**src/rtl/spi_regs_pkg.sv**
```systemverilog
// Shared constants, state encoding and address decode for the SPI register-bank controller.
package spi_regs_pkg;

  localparam int unsigned ADDR_ID   = 32'h00;
  localparam int unsigned ADDR_CTRL = 32'h01;
  localparam int unsigned CFG_BASE  = 32'h02;
  localparam int unsigned STAT_BASE = 32'h10;
  localparam int unsigned MAP_END   = 32'h20;

  localparam int CTRL_START = 0;
  localparam int CTRL_ERR   = 1;
  localparam int CTRL_DONE  = 2;

  typedef enum logic [1:0] {
    IDLE   = 2'd0,
    READ   = 2'd1,
    WWAIT  = 2'd2,
    COMMIT = 2'd3
  } state_t;

  typedef enum logic [2:0] {
    REG_ID   = 3'd0,
    REG_CTRL = 3'd1,
    REG_CFG  = 3'd2,
    REG_STAT = 3'd3,
    REG_NONE = 3'd4
  } region_t;

  // Classifies a zero-extended address into its register-map region.
  function automatic region_t decode_addr(input logic [31:0] a);
    region_t r;
    if (a == ADDR_ID)                          r = REG_ID;
    else if (a == ADDR_CTRL)                   r = REG_CTRL;
    else if (a >= CFG_BASE && a < STAT_BASE)   r = REG_CFG;
    else if (a >= STAT_BASE && a < MAP_END)    r = REG_STAT;
    else                                       r = REG_NONE;
    return r;
  endfunction

endpackage

```
**src/rtl/spi_reg_ctrl_edge_det.sv**
```systemverilog
// Single-bit rise/fall detector built on a one-clock delayed copy of the input.
module edge_det (
  input  logic clk,
  input  logic rst,
  input  logic din,
  output logic rise,
  output logic fall
);

  logic din_d;

  // Delayed copy starts low so a level already high out of reset reads as a rise.
  always_ff @(posedge clk or negedge rst) begin
    if (!rst) din_d <= 1'b0;
    else      din_d <= din;
  end

  assign rise = din & ~din_d;
  assign fall = ~din & din_d;

endmodule

```
**src/rtl/spi_reg_ctrl.sv**
```systemverilog
// Register-bank controller sitting behind the soft SPI slave: sequences address/read/write
// phases, holds ID/CTRL/config/status registers and merges DSP-side status and events.
module spi_reg_ctrl
  import spi_regs_pkg::*;
#(
  parameter int addr_width = 7,
  parameter int data_width = 24,
  parameter int n_cfg      = 14,
  parameter int n_stat     = 16,
  parameter logic [data_width-1:0] id_value = 24'hA5_0001
) (
  input  logic                        clk,
  input  logic                        rst,
  input  logic [addr_width-1:0]       addr,
  input  logic                        addr_ready,
  input  logic                        rw,
  input  logic [data_width-1:0]       data_out,
  input  logic                        data_ready,
  output logic [data_width-1:0]       data_in,
  output logic [n_cfg*data_width-1:0] cfg_regs,
  output logic                        start_pulse,
  input  logic                        hw_we,
  input  logic [3:0]                  hw_idx,
  input  logic [data_width-1:0]       hw_wdata,
  input  logic                        hw_done,
  output logic                        err
);

  state_t state_q, state_next;

  logic addr_rise, addr_fall, data_rise, data_fall;
  logic [addr_width-1:0] addr_q;
  logic [data_width-1:0] data_q;
  logic [data_width-1:0] cfg_q  [n_cfg];
  logic [data_width-1:0] stat_q [n_stat];
  logic err_q, done_q;

  logic [31:0] rd_addr_ext, wr_addr_ext;
  region_t rd_region, wr_region;
  logic [3:0] rd_cfg_idx, rd_stat_idx, wr_cfg_idx;
  logic [data_width-1:0] ctrl_view, rd_val;
  logic read_entry, commit;
  logic err_set, err_clr, done_clr;

  edge_det u_addr_edge (
    .clk  (clk),
    .rst  (rst),
    .din  (addr_ready),
    .rise (addr_rise),
    .fall (addr_fall)
  );

  edge_det u_data_edge (
    .clk  (clk),
    .rst  (rst),
    .din  (data_ready),
    .rise (data_rise),
    .fall (data_fall)
  );

  assign rd_addr_ext = 32'(addr);
  assign wr_addr_ext = 32'(addr_q);
  assign rd_region   = decode_addr(rd_addr_ext);
  assign wr_region   = decode_addr(wr_addr_ext);
  assign rd_cfg_idx  = 4'(rd_addr_ext - CFG_BASE);
  assign rd_stat_idx = 4'(rd_addr_ext - STAT_BASE);
  assign wr_cfg_idx  = 4'(wr_addr_ext - CFG_BASE);

  // CTRL read view: start always reads back as 0, only err and done are visible.
  always_comb begin
    ctrl_view            = '0;
    ctrl_view[CTRL_ERR]  = err_q;
    ctrl_view[CTRL_DONE] = done_q;
  end

  // Read mux driven by the live address so data_in can be latched on the address rise itself.
  always_comb begin
    rd_val = '0;
    unique case (rd_region)
      REG_ID:   rd_val = id_value;
      REG_CTRL: rd_val = ctrl_view;
      REG_CFG:  rd_val = cfg_q[rd_cfg_idx];
      REG_STAT: rd_val = stat_q[rd_stat_idx];
      default:  rd_val = '0;
    endcase
  end

  // State register.
  always_ff @(posedge clk or negedge rst) begin
    if (!rst) state_q <= IDLE;
    else      state_q <= state_next;
  end

  // Next-state logic plus the single-cycle commit and start strobes.
  always_comb begin
    state_next  = state_q;
    read_entry  = 1'b0;
    commit      = 1'b0;
    start_pulse = 1'b0;
    unique case (state_q)
      IDLE: begin
        if (addr_rise) begin
          read_entry = rw;
          state_next = rw ? READ : WWAIT;
        end
      end
      READ: begin
        if (addr_fall) state_next = IDLE;
      end
      WWAIT: begin
        if (data_rise)                   state_next = COMMIT;
        else if (addr_fall || data_fall) state_next = IDLE;
      end
      COMMIT: begin
        commit      = 1'b1;
        start_pulse = (wr_region == REG_CTRL) && data_q[CTRL_START];
        state_next  = IDLE;
      end
      default: state_next = IDLE;
    endcase
  end

  // Capture the address at message start and the payload when it arrives, so the commit
  // cycle does not depend on the SPI slave holding its outputs.
  always_ff @(posedge clk or negedge rst) begin
    if (!rst) begin
      addr_q <= '0;
      data_q <= '0;
    end else begin
      if (state_q == IDLE && addr_rise)  addr_q <= addr;
      if (state_q == WWAIT && data_rise) data_q <= data_out;
    end
  end

  // Read data is latched once at READ entry and held for the rest of the message.
  always_ff @(posedge clk or negedge rst) begin
    if (!rst)            data_in <= '0;
    else if (read_entry) data_in <= rd_val;
  end

  // Config registers are written only from the commit cycle.
  always_ff @(posedge clk or negedge rst) begin
    if (!rst) begin
      for (int k = 0; k < n_cfg; k++) cfg_q[k] <= '0;
    end else if (commit && wr_region == REG_CFG) begin
      cfg_q[wr_cfg_idx] <= data_q;
    end
  end

  // Status registers belong to the DSP side; SPI can never write them.
  always_ff @(posedge clk or negedge rst) begin
    if (!rst) begin
      for (int k = 0; k < n_stat; k++) stat_q[k] <= '0;
    end else if (hw_we) begin
      stat_q[hw_idx] <= hw_wdata;
    end
  end

  assign err_set  = (read_entry && rd_region == REG_NONE) ||
                    (commit && (wr_region inside {REG_ID, REG_STAT, REG_NONE}));
  assign err_clr  = commit && wr_region == REG_CTRL && data_q[CTRL_ERR];
  assign done_clr = commit && wr_region == REG_CTRL && data_q[CTRL_DONE];

  // Sticky flags: a set always wins over a same-cycle write-1-to-clear.
  always_ff @(posedge clk or negedge rst) begin
    if (!rst) begin
      err_q  <= 1'b0;
      done_q <= 1'b0;
    end else begin
      if (err_set)       err_q <= 1'b1;
      else if (err_clr)  err_q <= 1'b0;
      if (hw_done)       done_q <= 1'b1;
      else if (done_clr) done_q <= 1'b0;
    end
  end

  // Flatten the config array onto the DSP configuration bus.
  always_comb begin
    cfg_regs = '0;
    for (int k = 0; k < n_cfg; k++) cfg_regs[k*data_width +: data_width] = cfg_q[k];
  end

  assign err = err_q;

endmodule

```
**config.mk**
```make
export PLATFORM = asap7
export DESIGN_NAME = spi_reg_ctrl
export DESIGN_NICKNAME = d
export VERILOG_FILES = /design/src/rtl/spi_regs_pkg.sv /design/src/rtl/spi_reg_ctrl_edge_det.sv /design/src/rtl/spi_reg_ctrl.sv
export SDC_FILE = /design/constraint.sdc
export NUM_CORES = 1
export LEC_CHECK = 0
export ABC_AREA = 1
export BUFFER_PORTS_ARGS = -buffer_cell BUFx2_ASAP7_75t_R
export CORE_MARGIN = 1
export CORE_UTILIZATION = 35
export CORNER = WC
export DETAILED_ROUTE_END_ITERATION = 12
export SYNTH_ARGS = -nofsm -noshare
export SYNTH_HDL_FRONTEND = slang
export SYNTH_SLANG_ARGS = --single-unit
```
**constraint.sdc**
```tcl
# times in ps, capacitances in fF
create_clock -name clk -period 480 [get_ports clk]
set_input_delay 24 -clock clk [delete_from_list [all_inputs] [get_ports clk]]
set_output_delay 24 -clock clk [all_outputs]
set_load 10 [all_outputs]
```
==> flow_summary.toml, run 1 <==
[run_status]
status = "finished with violations"
failed_checks = "setup timing"

[final_layout]
final_common_cell = "BUFx2"
nFillCells = 9064
diodes = 0
final_core_util = 0.417
drive_above_1_share = 0.253
multiInputGateArea_um2 = 290
areaGrowthSynthToFinish_pct = 18.7
regArea_um2 = 296
fin_cells = 6362
nets = 5999
most-common-layout-cells = "BUFx2 (808), DFFASRHQNx1 (781), TIEHIx1 (781)"

[power_and_ir_drop]
p_switching_w = 0.00210
comb_power_share = 0.405
switching_share = 0.417
p_int_w = 0.00292
p_leak_nw = 7750
ir_worst_vdd_v = 0.00442
pwr_density_cell_nw_per_um2 = 6690
power.total_w = 0.00503
power_frac_seq = 0.356
p_clk_frac = 0.239

[floorplanning]
die_height_um = 44.5
initial_core_util = 0.352
die_area_um2 = 1980
core_region_area_um2 = 1800
ios = 428
die_w_um = 44.5
rows = 157

[cts]
cts_tree = "built"
clkTransAtPathRegs_ps = 24
htreeDepth = 2
clk-insertion-delay-late_ps = 159
cts_buffers = 47
cts_buffer_depth = 3
root_buffer = "BUFx8"
clock-sinks = 781

[sta]
period_share = 1.06
fin_ws_ps = -30.6
rsz0062_at_grt = "yes"
drv_slew = 0
period_needed_ps = 511
timing.fmax_mhz = 1960
worst_pin_slew_ps = 275
setup_viol = 1
max_slew_margin = 0.140
hold_viol = 0
finalClockSkew_ps = 23.3

[setup_path]
worstSetupPathType = "reg -> out"
critical_path.startpoint_type = "register"
max_stage_delay_ps = 94
required_ps = 456
arrival_ps = 487
critical_path_peak_fanout = 2
crit_path_top_delay_cell = "DFFASRHQNx1"
path_cells = "NAND2x1 -> INVx2 -> NAND2x2 -> BUFx3 -> OR4x1 -> NOR2x1 -> BUFx6f"
critPathCaptureType = "primary output"

[global_routing]
grt_pass1_vias = 40300
grt_overflow_total = 0
grt_pass1_wl_um = 28700
grt_usage = 0.120
grt_max_degree = 72

[routing]
vias = 49200
vias_per_cell = 7.74
wl_per_cell_um = 3.26
drtIter0Drc = 1267
m2Wirelength_um = 7830
wl_m4_um = 2900
wl_m3_um = 9460
drt_pre_antenna_iters = 4
route.detailed.drc = 0
drt_wl_total_um = 20700
ant_nets = 0

[placed_design]
dp_hpwl_um = 14700
portBuffers = 427
gp_congestion = 0.610
dp.cells = 5992

[logic_synthesis]
synth_warnings = 1
syn_inst = 4494
synth_area_per_cell_um2 = 0.141
yosysTopAreaCell = "DFFASRHQNx1"
ys_seq_area_frac = 0.467
syn_area_um2 = 633
synth_ff_type = "DFFASRHQNx1"
yosys.area.top_type_share = 0.467
synth_seq_cells = 781
async_flop_share = 1.00
synth_cell_types = 33
synth_area_leaders = "DFFASRHQNx1 (47%), AO21x1 (9.4%), NOR2x1 (9.3%), OAI21x1 (5.7%), NAND2x1 (5.3%)"

[hold_path]
min_path_type = "in -> reg"

[job]
drv_cap = 0
[worst max-delay path, delay by kind of cell, from the launching register on]
| kind | cells | cell delay (ps) |
|---|---|---|
| buf+inv | 3 | 92 |
| flops | 1 | 94 |
| simple gates | 4 | 149 |
[stage by stage]
stage | setup slack [ps] | hold slack, ps | setup TNS, ps | cell area (um^2)
global route | -49.4 | 4.38 | -55.3 | 752
floorplan | 28.8 | -4.25 | 0 | 668
CTS | -47.1 | 0.0421 | -47.1 | 749
finish | -30.6 | 15.4 | -30.6 | 752
global placement | -5.59 | 43.6 | -88.0 | 708
detailed placement | -12.1 | 43.7 | -261 | 708
[kinds of logic after synthesis]
family / count (synthesis) / share of synthesized area
XOR/XNOR: 2 / 0.000506
flip-flops: 781 / 0.467
AND/OR/NAND/NOR: 1431 / 0.209
buffers and inverters: 802 / 0.0760
other: 1 / 0.0000691
AO/OA/AOI/OAI: 1477 / 0.247
[layout make-up]
cell class                 instances  area share
tie                              781      0.0454
timing repair buffer             975       0.107
clock inverter                    18     0.00316
tap                              393      0.0152
inverter                         435      0.0257
sequential                       781       0.394
clock buffer                      67      0.0235
multi-input combinational       2912       0.386
[worst paths after layout]
check | start | end | slack (ps) | cells past startpoint
hold reg to reg | cfg_regs[69]$_DFFE_PN0P_ | cfg_regs[69]$_DFFE_PN0P_ | 83 | 1
min in group asynchronous | rst | cfg_regs[295]$_DFFE_PN0P_ | 17 | 5
hold / removal | hw_wdata[7] | stat_q[319]$_DFFE_PN0P_ | 15 | 5
max in group asynchronous | rst | stat_q[57]$_DFFE_PN0P_ | 176 | 7
setup reg to reg | addr_q[1]$_DFFE_PN0P_ | cfg_regs[32]$_DFFE_PN0P_ | 5 | 9
setup / recovery | addr_q[3]$_DFFE_PN0P_ | start_pulse | -31 | 7
[power groups by stage]
stage	Clock, W	Combinational (W)	Sequential (W)
finish	0.00120	0.00204	0.00179
global route	0.00125	0.00210	0.00181
CTS	0.00121	0.00199	0.00179
detailed placement	0	0.00191	0.00181
global placement	0	0.00190	0.00181
floorplan	0	0.00147	0.00178
[Yosys cell counts, types with 5 or more instances]
master and instances:
OR3x1 6, AOI211x1 94, OA21x2 176, AOI21x1 194
NOR2x2 5, BUFx2 299, OAI22x1 16, AND2x2 230
BUFx3 39, INVx1 427, BUFx4f 17, NAND3x1 84
AND3x1 10, AOI221x1 6, NOR2x1 674, AO21x1 678
OAI21x1 309, NAND2x1 386, DFFASRHQNx1 781, OR4x1 25
INVx2 6, BUFx6f 9
[per-layer routing]
layer,global-route usage,vias up,part of all wire
M4,0.0410,394,0.14
M5,0.0204,2,0.025
M3,0.226,3965,0.46
M2,0.306,28300,0.38
M6,0,2,0
M7,0.000637,-,0.00058
M1,-,16600,-
[repair_timing]
| item | 4_1_cts | 5_1_grt |
|---|---|---|
| cloned | 0 | 6 |
| setup buffers | 9 | 8 |
| resized for setup | 10 | 53 |
| hold endpoints to repair | 958 | 0 |
| hold buffers | 264 | 0 |
| pin swaps | 4 | 9 |
| endpoints found under the setup margin | 51 | 179 |
[flip-flops by register name, summed over array words and instances (netlist names)]
name and count:
addr_q 7, cfg_regs 336, data_in 24, data_q 24
done_q 1, err 1, stat_q 384, state_q 2
u_addr_edge.din_d 1, u_data_edge.din_d 1
Power figures use the tool's default switching activity.
==> run 2: changes to the inputs <==
--- a/config.mk
+++ b/config.mk
@@ -5,7 +5,6 @@
 export SDC_FILE = /design/constraint.sdc
 export NUM_CORES = 1
 export LEC_CHECK = 0
-export ABC_AREA = 1
 export BUFFER_PORTS_ARGS = -buffer_cell BUFx2_ASAP7_75t_R
 export CORE_MARGIN = 1
 export CORE_UTILIZATION = 35
==> run 2 against run 1 <==
Net effect:
- the run now ends clean
- sequential cell count stayed put
- routed wire length down 9.0%
- area after synthesis is 5.2% lower
==> flow_summary.toml, run 2 <==
[setup_path]
path_cells = "NOR2x1 -> BUFx2 -> AND4x1 -> BUFx6f -> BUFx2 -> AO21x1 -> OA21x2"
critical_path.startpoint_type = "register"
arrival_ps = 593
crit_top_cell = "BUFx2"
critical_path_peak_fanout = 27
max_stage_delay_ps = 101
worstSetupPathType = "reg -> reg"
critPathCaptureType = "register"
required_ps = 602
crit_path_top_delay_cell = "DFFASRHQNx1"

[power_and_ir_drop]
ir_worst_vdd_v = 0.00391
power.total_w = 0.00553
p_leak_nw = 7620
pwr_density_cell_nw_per_um2 = 7730

[floorplanning]
ios = 428
initial_core_util = 0.351
die_area_um2 = 1890
die_w_um = 43.4
rows = 153
die_height_um = 43.4
core_region_area_um2 = 1710

[sta]
period_share = 0.981
finalClockSkew_ps = 18.6
period_needed_ps = 471
setup_viol = 0
rsz0062_at_grt = "yes"
drv_slew = 0
max_slew_margin = 0.0829
worst_pin_slew_ps = 293
timing.fmax_mhz = 2120
setup_tns_ps = 0
fin_ws_ps = 9.16
hold_viol = 0

[logic_synthesis]
synth_area_per_cell_um2 = 0.139
async_flop_share = 1.00
synth_adder_area_share = 0
synth_comb_area_leader = "compound AO/OA/AOI/OAI gates"
syn_inst = 4334
ys_seq_area_frac = 0.493
syn_area_um2 = 601
synth_seq_cells = 781
synth_xor_area_frac = 0.000801
ys_top_cells_by_count = "DFFASRHQNx1 (781), AO21x1 (562), INVx1 (542)"
synth_ff_type = "DFFASRHQNx1"
yosysMostFrequentCell = "DFFASRHQNx1"
synth_warnings = 1
yosysTopAreaCell = "DFFASRHQNx1"
synth_cell_types = 37
synth_area_leaders = "DFFASRHQNx1 (49%), AO21x1 (8.2%), NAND2x1 (6.6%), NOR2x1 (6.6%), OA211x2 (5.0%)"
yosys.area.top_type_share = 0.493
synthSimpleGateAreaFrac = 0.191
synth_compound_area_frac = 0.229

[final_layout]
multiInputGateArea_um2 = 253
nFillCells = 8646
final_common_cell = "BUFx2"
nets = 5807
drive_above_1_share = 0.293
most-common-layout-cells = "BUFx2 (792), DFFASRHQNx1 (781), TIEHIx1 (781)"
fin_area_um2 = 716
regArea_um2 = 296
regMostFlops = "stat_q"
largest_reg_flops = 384
diodes = 0
fin_cells = 6162
areaGrowthSynthToFinish_pct = 19.2

[global_routing]
grt.m2_usage = 0.294
m3_usage = 0.224
grt_pass1_wl_um = 26700
grt_usage = 0.116
grt_pass1_vias = 39600
grt_max_degree = 78
grt_use_m4 = 0.0328
grt-busiest-layer = "M2"
grt_overflow_total = 0

[run_status]
status = "complete, no violations"

[routing]
drt_wl_total_um = 18900
vias_per_cell = 7.67
drt_pre_antenna_iters = 5
wl_per_cell_um = 3.06
route.detailed.drc = 0
ant_nets = 0
vias = 47200
drtIter0Drc = 1328

[cts]
clock-sinks = 781
cts_tree = "built"
cts_buffers = 48
cts_buffer_depth = 3
root_buffer = "BUFx8"
clkTransAtPathRegs_ps = 25
clk-insertion-delay-late_ps = 156
htreeDepth = 2

[placed_design]
portBuffers = 427
dp.cells = 5795
gp_congestion = 0.602
dp_hpwl_um = 13400
dpl_cell_area_um2 = 674
preCtsSetupSlack_ps = -2.05

[hold_path]
min_path_type = "in -> reg"

[job]
drv_cap = 0
-- run 2: cell types whose count changed in the layout (fill, tap and decap cells not counted), sizes merged, moves of 116 or more --
cell	before	now
OAI21	309	12
OA211	4	260
AO21	678	562
AND3	10	193
AND2	236	71
NOR2	679	452
-- run 2: power by group --
part           leakage (nW)  internal [W]  switching (W)
Clock                   436      0.000673       0.000568
Combinational          5500      0.000810        0.00146
Sequential             1680       0.00171       0.000302
Total                  7620       0.00320        0.00233
-- run 2: worst paths after layout --
path | start | endpoint | slack, ps | cells after the start
worst max-delay path | state_q[0]$_DFFE_PN0P_ | cfg_regs[118]$_DFFE_PN0P_ | 9 | 7
worst min-delay path | hw_idx[1] | stat_q[196]$_DFFE_PN0P_ | 11 | 4
worst max register to register | state_q[0]$_DFFE_PN0P_ | cfg_regs[118]$_DFFE_PN0P_ | 9 | 7
worst min register to register | cfg_regs[10]$_DFFE_PN0P_ | cfg_regs[10]$_DFFE_PN0P_ | 83 | 1
max in group asynchronous | rst | data_q[18]$_DFFE_PN0P_ | 234 | 8
min in group asynchronous | rst | cfg_regs[272]$_DFFE_PN0P_ | 18 | 5
-- run 2: worst max-delay path: cells and delay by family (launching register included) --
family	cells	cell delay [ps]
buf+inv	3	159
flops	1	101
simple gates	2	89
compound gates	2	84
-- run 2: metal layers --
| metal | share of wire | vias to the layer above | wire length [um] |
|---|---|---|---|
| M6 | 0 | 0 | 0 |
| M3 | 0.47 | 3602 | 8800 |
| M4 | 0.14 | 356 | 2560 |
| M5 | 0.024 | 0 | 455 |
| M2 | 0.37 | 27100 | 7060 |
| M7 | 0 | - | 0 |
| M1 | - | 16200 | - |
-- run 2: cell type report --
type                       instances  share of cell area
tie                              781              0.0477
tap                              383              0.0156
clock inverter                    14             0.00253
multi-input combinational       2641               0.353
timing repair buffer             944               0.107
inverter                         544              0.0334
sequential                       781               0.414
clock buffer                      74              0.0269
-- run 2: stage by stage --
step / util / hold slack [ps]
floorplan: - / -4.25
global placement: 0.394 / 38.8
detailed placement: 0.394 / 38.7
CTS: 0.419 / 0.175
global route: 0.419 / 2.35
finish: 0.419 / 10.8
-- run 2: cell families after synthesis --
kind of cell | count (synthesis)
flops | 781
compound gates | 1339
other cells | 1
buf+inv | 911
simple gates | 1299
xor+xnor | 3
-- run 2: repair_timing --
item,in CTS,in global routing
hold buffers,268,1
pin swaps,0,3
setup buffers,7,3
setup endpoints to repair,1,17
hold endpoints to repair,765,1
==> run 3: changes to the inputs <==
--- a/config.mk
+++ b/config.mk
@@ -5,6 +5,7 @@
 export SDC_FILE = /design/constraint.sdc
 export NUM_CORES = 1
 export LEC_CHECK = 0
+export ABC_AREA = 1
 export BUFFER_PORTS_ARGS = -buffer_cell BUFx2_ASAP7_75t_R
 export CORE_MARGIN = 1
 export CORE_UTILIZATION = 35
==> constraint.sdc (replaced) <==
# times in ps, capacitances in fF
create_clock -name clk -period 480 [get_ports clk]
set_input_delay 144 -clock clk [delete_from_list [all_inputs] [get_ports clk]]
set_output_delay 144 -clock clk [all_outputs]
set_load 10 [all_outputs]
==> run 3 against run 2 <==
Net effect:
- the flow now finishes with violations (setup timing)
- utilization increased by 2.6 points
- total power is 6.2% lower
- non-clock buffer count is 237 higher
- setup slack got worse by 150 ps
- highest routed layer unchanged
==> flow_summary.toml, run 3 (same netlist as run 1, synthesis figures left out) <==
[run_status]
status = "finished with violations"
failed_checks = "setup timing"

[final_layout]
diodes = 0
fin_area_um2 = 802
final_core_util = 0.445
regMostFlops = "stat_q"
nets = 6204
largest_reg_flops = 384
most-common-layout-cells = "DFFASRHQNx1 (781), TIEHIx1 (781), AO21x1 (678)"
multiInputGateArea_um2 = 291
drive_above_1_share = 0.316
regArea_um2 = 296
nFillCells = 8815
areaGrowthSynthToFinish_pct = 26.5

[sta]
rsz0062_at_grt = "yes"
period_needed_ps = 623
setup_tns_ps = -34029
hold-worst-slack_ps = 17.2
max_slew_margin = 0.0303
drv_slew = 0
worst_pin_slew_ps = 310
hold_viol = 0
setup_viol = 362
timing.fmax_mhz = 1610
fin_ws_ps = -143
finalClockSkew_ps = 23.0
period_share = 1.30

[placed_design]
portBuffers = 427
dp_hpwl_um = 15800
dpl_cell_area_um2 = 721
gp_congestion = 0.609
preCtsSetupSlack_ps = -49.1

[routing]
route.detailed.drc = 0
wl_m4_um = 3230
vias_per_cell = 7.71
ant_nets = 0
m2Wirelength_um = 7830
drtIter0Drc = 1146
vias = 50600
drt_wl_total_um = 21600
drt_pre_antenna_iters = 5
wl_per_cell_um = 3.30
wl_m3_um = 9980

[global_routing]
grt_pass1_wl_um = 29800
grt_overflow_total = 0
grt_max_degree = 86
grt_usage = 0.125
grt_pass1_vias = 42100

[setup_path]
max_stage_delay_ps = 107
path_cells = "NOR2x2 -> BUFx2 -> BUFx3 -> BUFx3 -> BUFx3 -> BUFx3 -> BUFx3 -> BUFx3 -> AND4x2 -> BUFx3 -> NAND2x2 -> BUFx6f -> NAND2x2 -> OA21x2"
critical_path_peak_fanout = 7
arrival_ps = 735
crit_family = "buffers and inverters"
critPathCaptureType = "register"
cp.buffers_inverters = 9
required_ps = 592
crit_top_cell = "BUFx3"
crit_path_top_delay_cell = "DFFASRHQNx1"
worstSetupPathType = "reg -> reg"
critical_path.startpoint_type = "register"

[floorplanning]
core_region_area_um2 = 1800
die_height_um = 44.5
ios = 428
rows = 157
initial_core_util = 0.352
die_area_um2 = 1980
die_w_um = 44.5

[cts]
root_buffer = "BUFx8"
cts_buffers = 46
htreeDepth = 2
cts_tree = "built"
clk-insertion-delay-late_ps = 159
clkTransAtPathRegs_ps = 23
cts_buffer_depth = 3
clock-sinks = 781

[power_and_ir_drop]
comb_power_share = 0.426
power_frac_seq = 0.347
p_int_w = 0.00304
p_switching_w = 0.00214
p_leak_nw = 10100
ir_worst_vdd_v = 0.00391
p_clk_frac = 0.227
switching_share = 0.412
pwr_density_cell_nw_per_um2 = 6470

[job]
drv_cap = 0

[hold_path]
min_path_type = "in -> reg"
run 3: cell count changes in the layout (fill, tap and decap cells not counted), sizes merged, moves of 83 or more:
cell,previous run,this run
AOI211,1,94
AND2,71,236
BUF,1018,1250
OA21,273,176
INV,556,445
OAI21,12,309
OA211,260,4
NAND3,1,84
NOR2,452,679
AND3,193,10
AO21,562,678
run 3: layer usage:
layer / global-route usage / part of all wire
M7: 0 / 0
M6: 0 / 0
M5: 0.0226 / 0.028
M2: 0.313 / 0.36
M4: 0.0405 / 0.15
M3: 0.241 / 0.46
run 3: layout make-up:
cell class                      count  share of cell area
Clock buffer                       69              0.0222
Clock inverter                     12             0.00198
Inverter                          435              0.0284
Multi-Input combinational cell   2912               0.363
Sequential cell                   781               0.369
Tap cell                          393              0.0143
Tie cell                          781              0.0426
Timing Repair Buffer             1181               0.158
run 3: power by group through the flow:
stage,Sequential (W),Combinational (W),Clock (W)
after detailed placement,0.00183,0.00194,0
after floorplan,0.00178,0.00147,0
after global placement,0.00183,0.00193,0
final,0.00180,0.00221,0.00118
after global routing,0.00182,0.00228,0.00123
after CTS,0.00180,0.00219,0.00118
run 3: final timing paths:
path                                        start                   endpoint  slack, ps  cells past startpoint
min reg2reg                    done_q$_DFFE_PN0P_         done_q$_DFFE_PN0P_         99                      1
max reg2reg                state_q[0]$_DFFE_PN0P_  cfg_regs[142]$_DFFE_PN0P_       -143                     14
max in group asynchronous                     rst  cfg_regs[261]$_DFFE_PN0P_        279                      3
min in group asynchronous                     rst  cfg_regs[193]$_DFFE_PN0P_         53                      2
min                                   data_out[7]      data_q[7]$_DFFE_PN0P_         17                      2
max                        state_q[0]$_DFFE_PN0P_  cfg_regs[142]$_DFFE_PN0P_       -143                     14
run 3: worst register-to-register path, delay by kind of cell, from the launching register on:
| kind | cells | stage delay [ps] |
|---|---|---|
| flops | 1 | 107 |
| compound gates | 1 | 33 |
| simple gates | 4 | 167 |
| buf+inv | 9 | 274 |
run 3: through the flow:
stage	power, W	instances
6_report	0.00519	6564
5_1_grt	0.00532	6564
4_1_cts	0.00517	6535
3_5_place_dp	0.00377	6107
3_3_place_gp	0.00376	6107
2_1_floorplan	0.00325	5274
run 3: what timing repair did:
| item | in CTS | in global routing |
|---|---|---|
| pin swaps | 8 | 11 |
| hold buffers | 2 | 0 |
| setup endpoints to repair | 445 | 651 |
| setup buffers | 344 | 16 |
| cloned | 2 | 15 |
| hold endpoints to repair | 2 | 0 |
| gates resized for setup | 1289 | 83 |
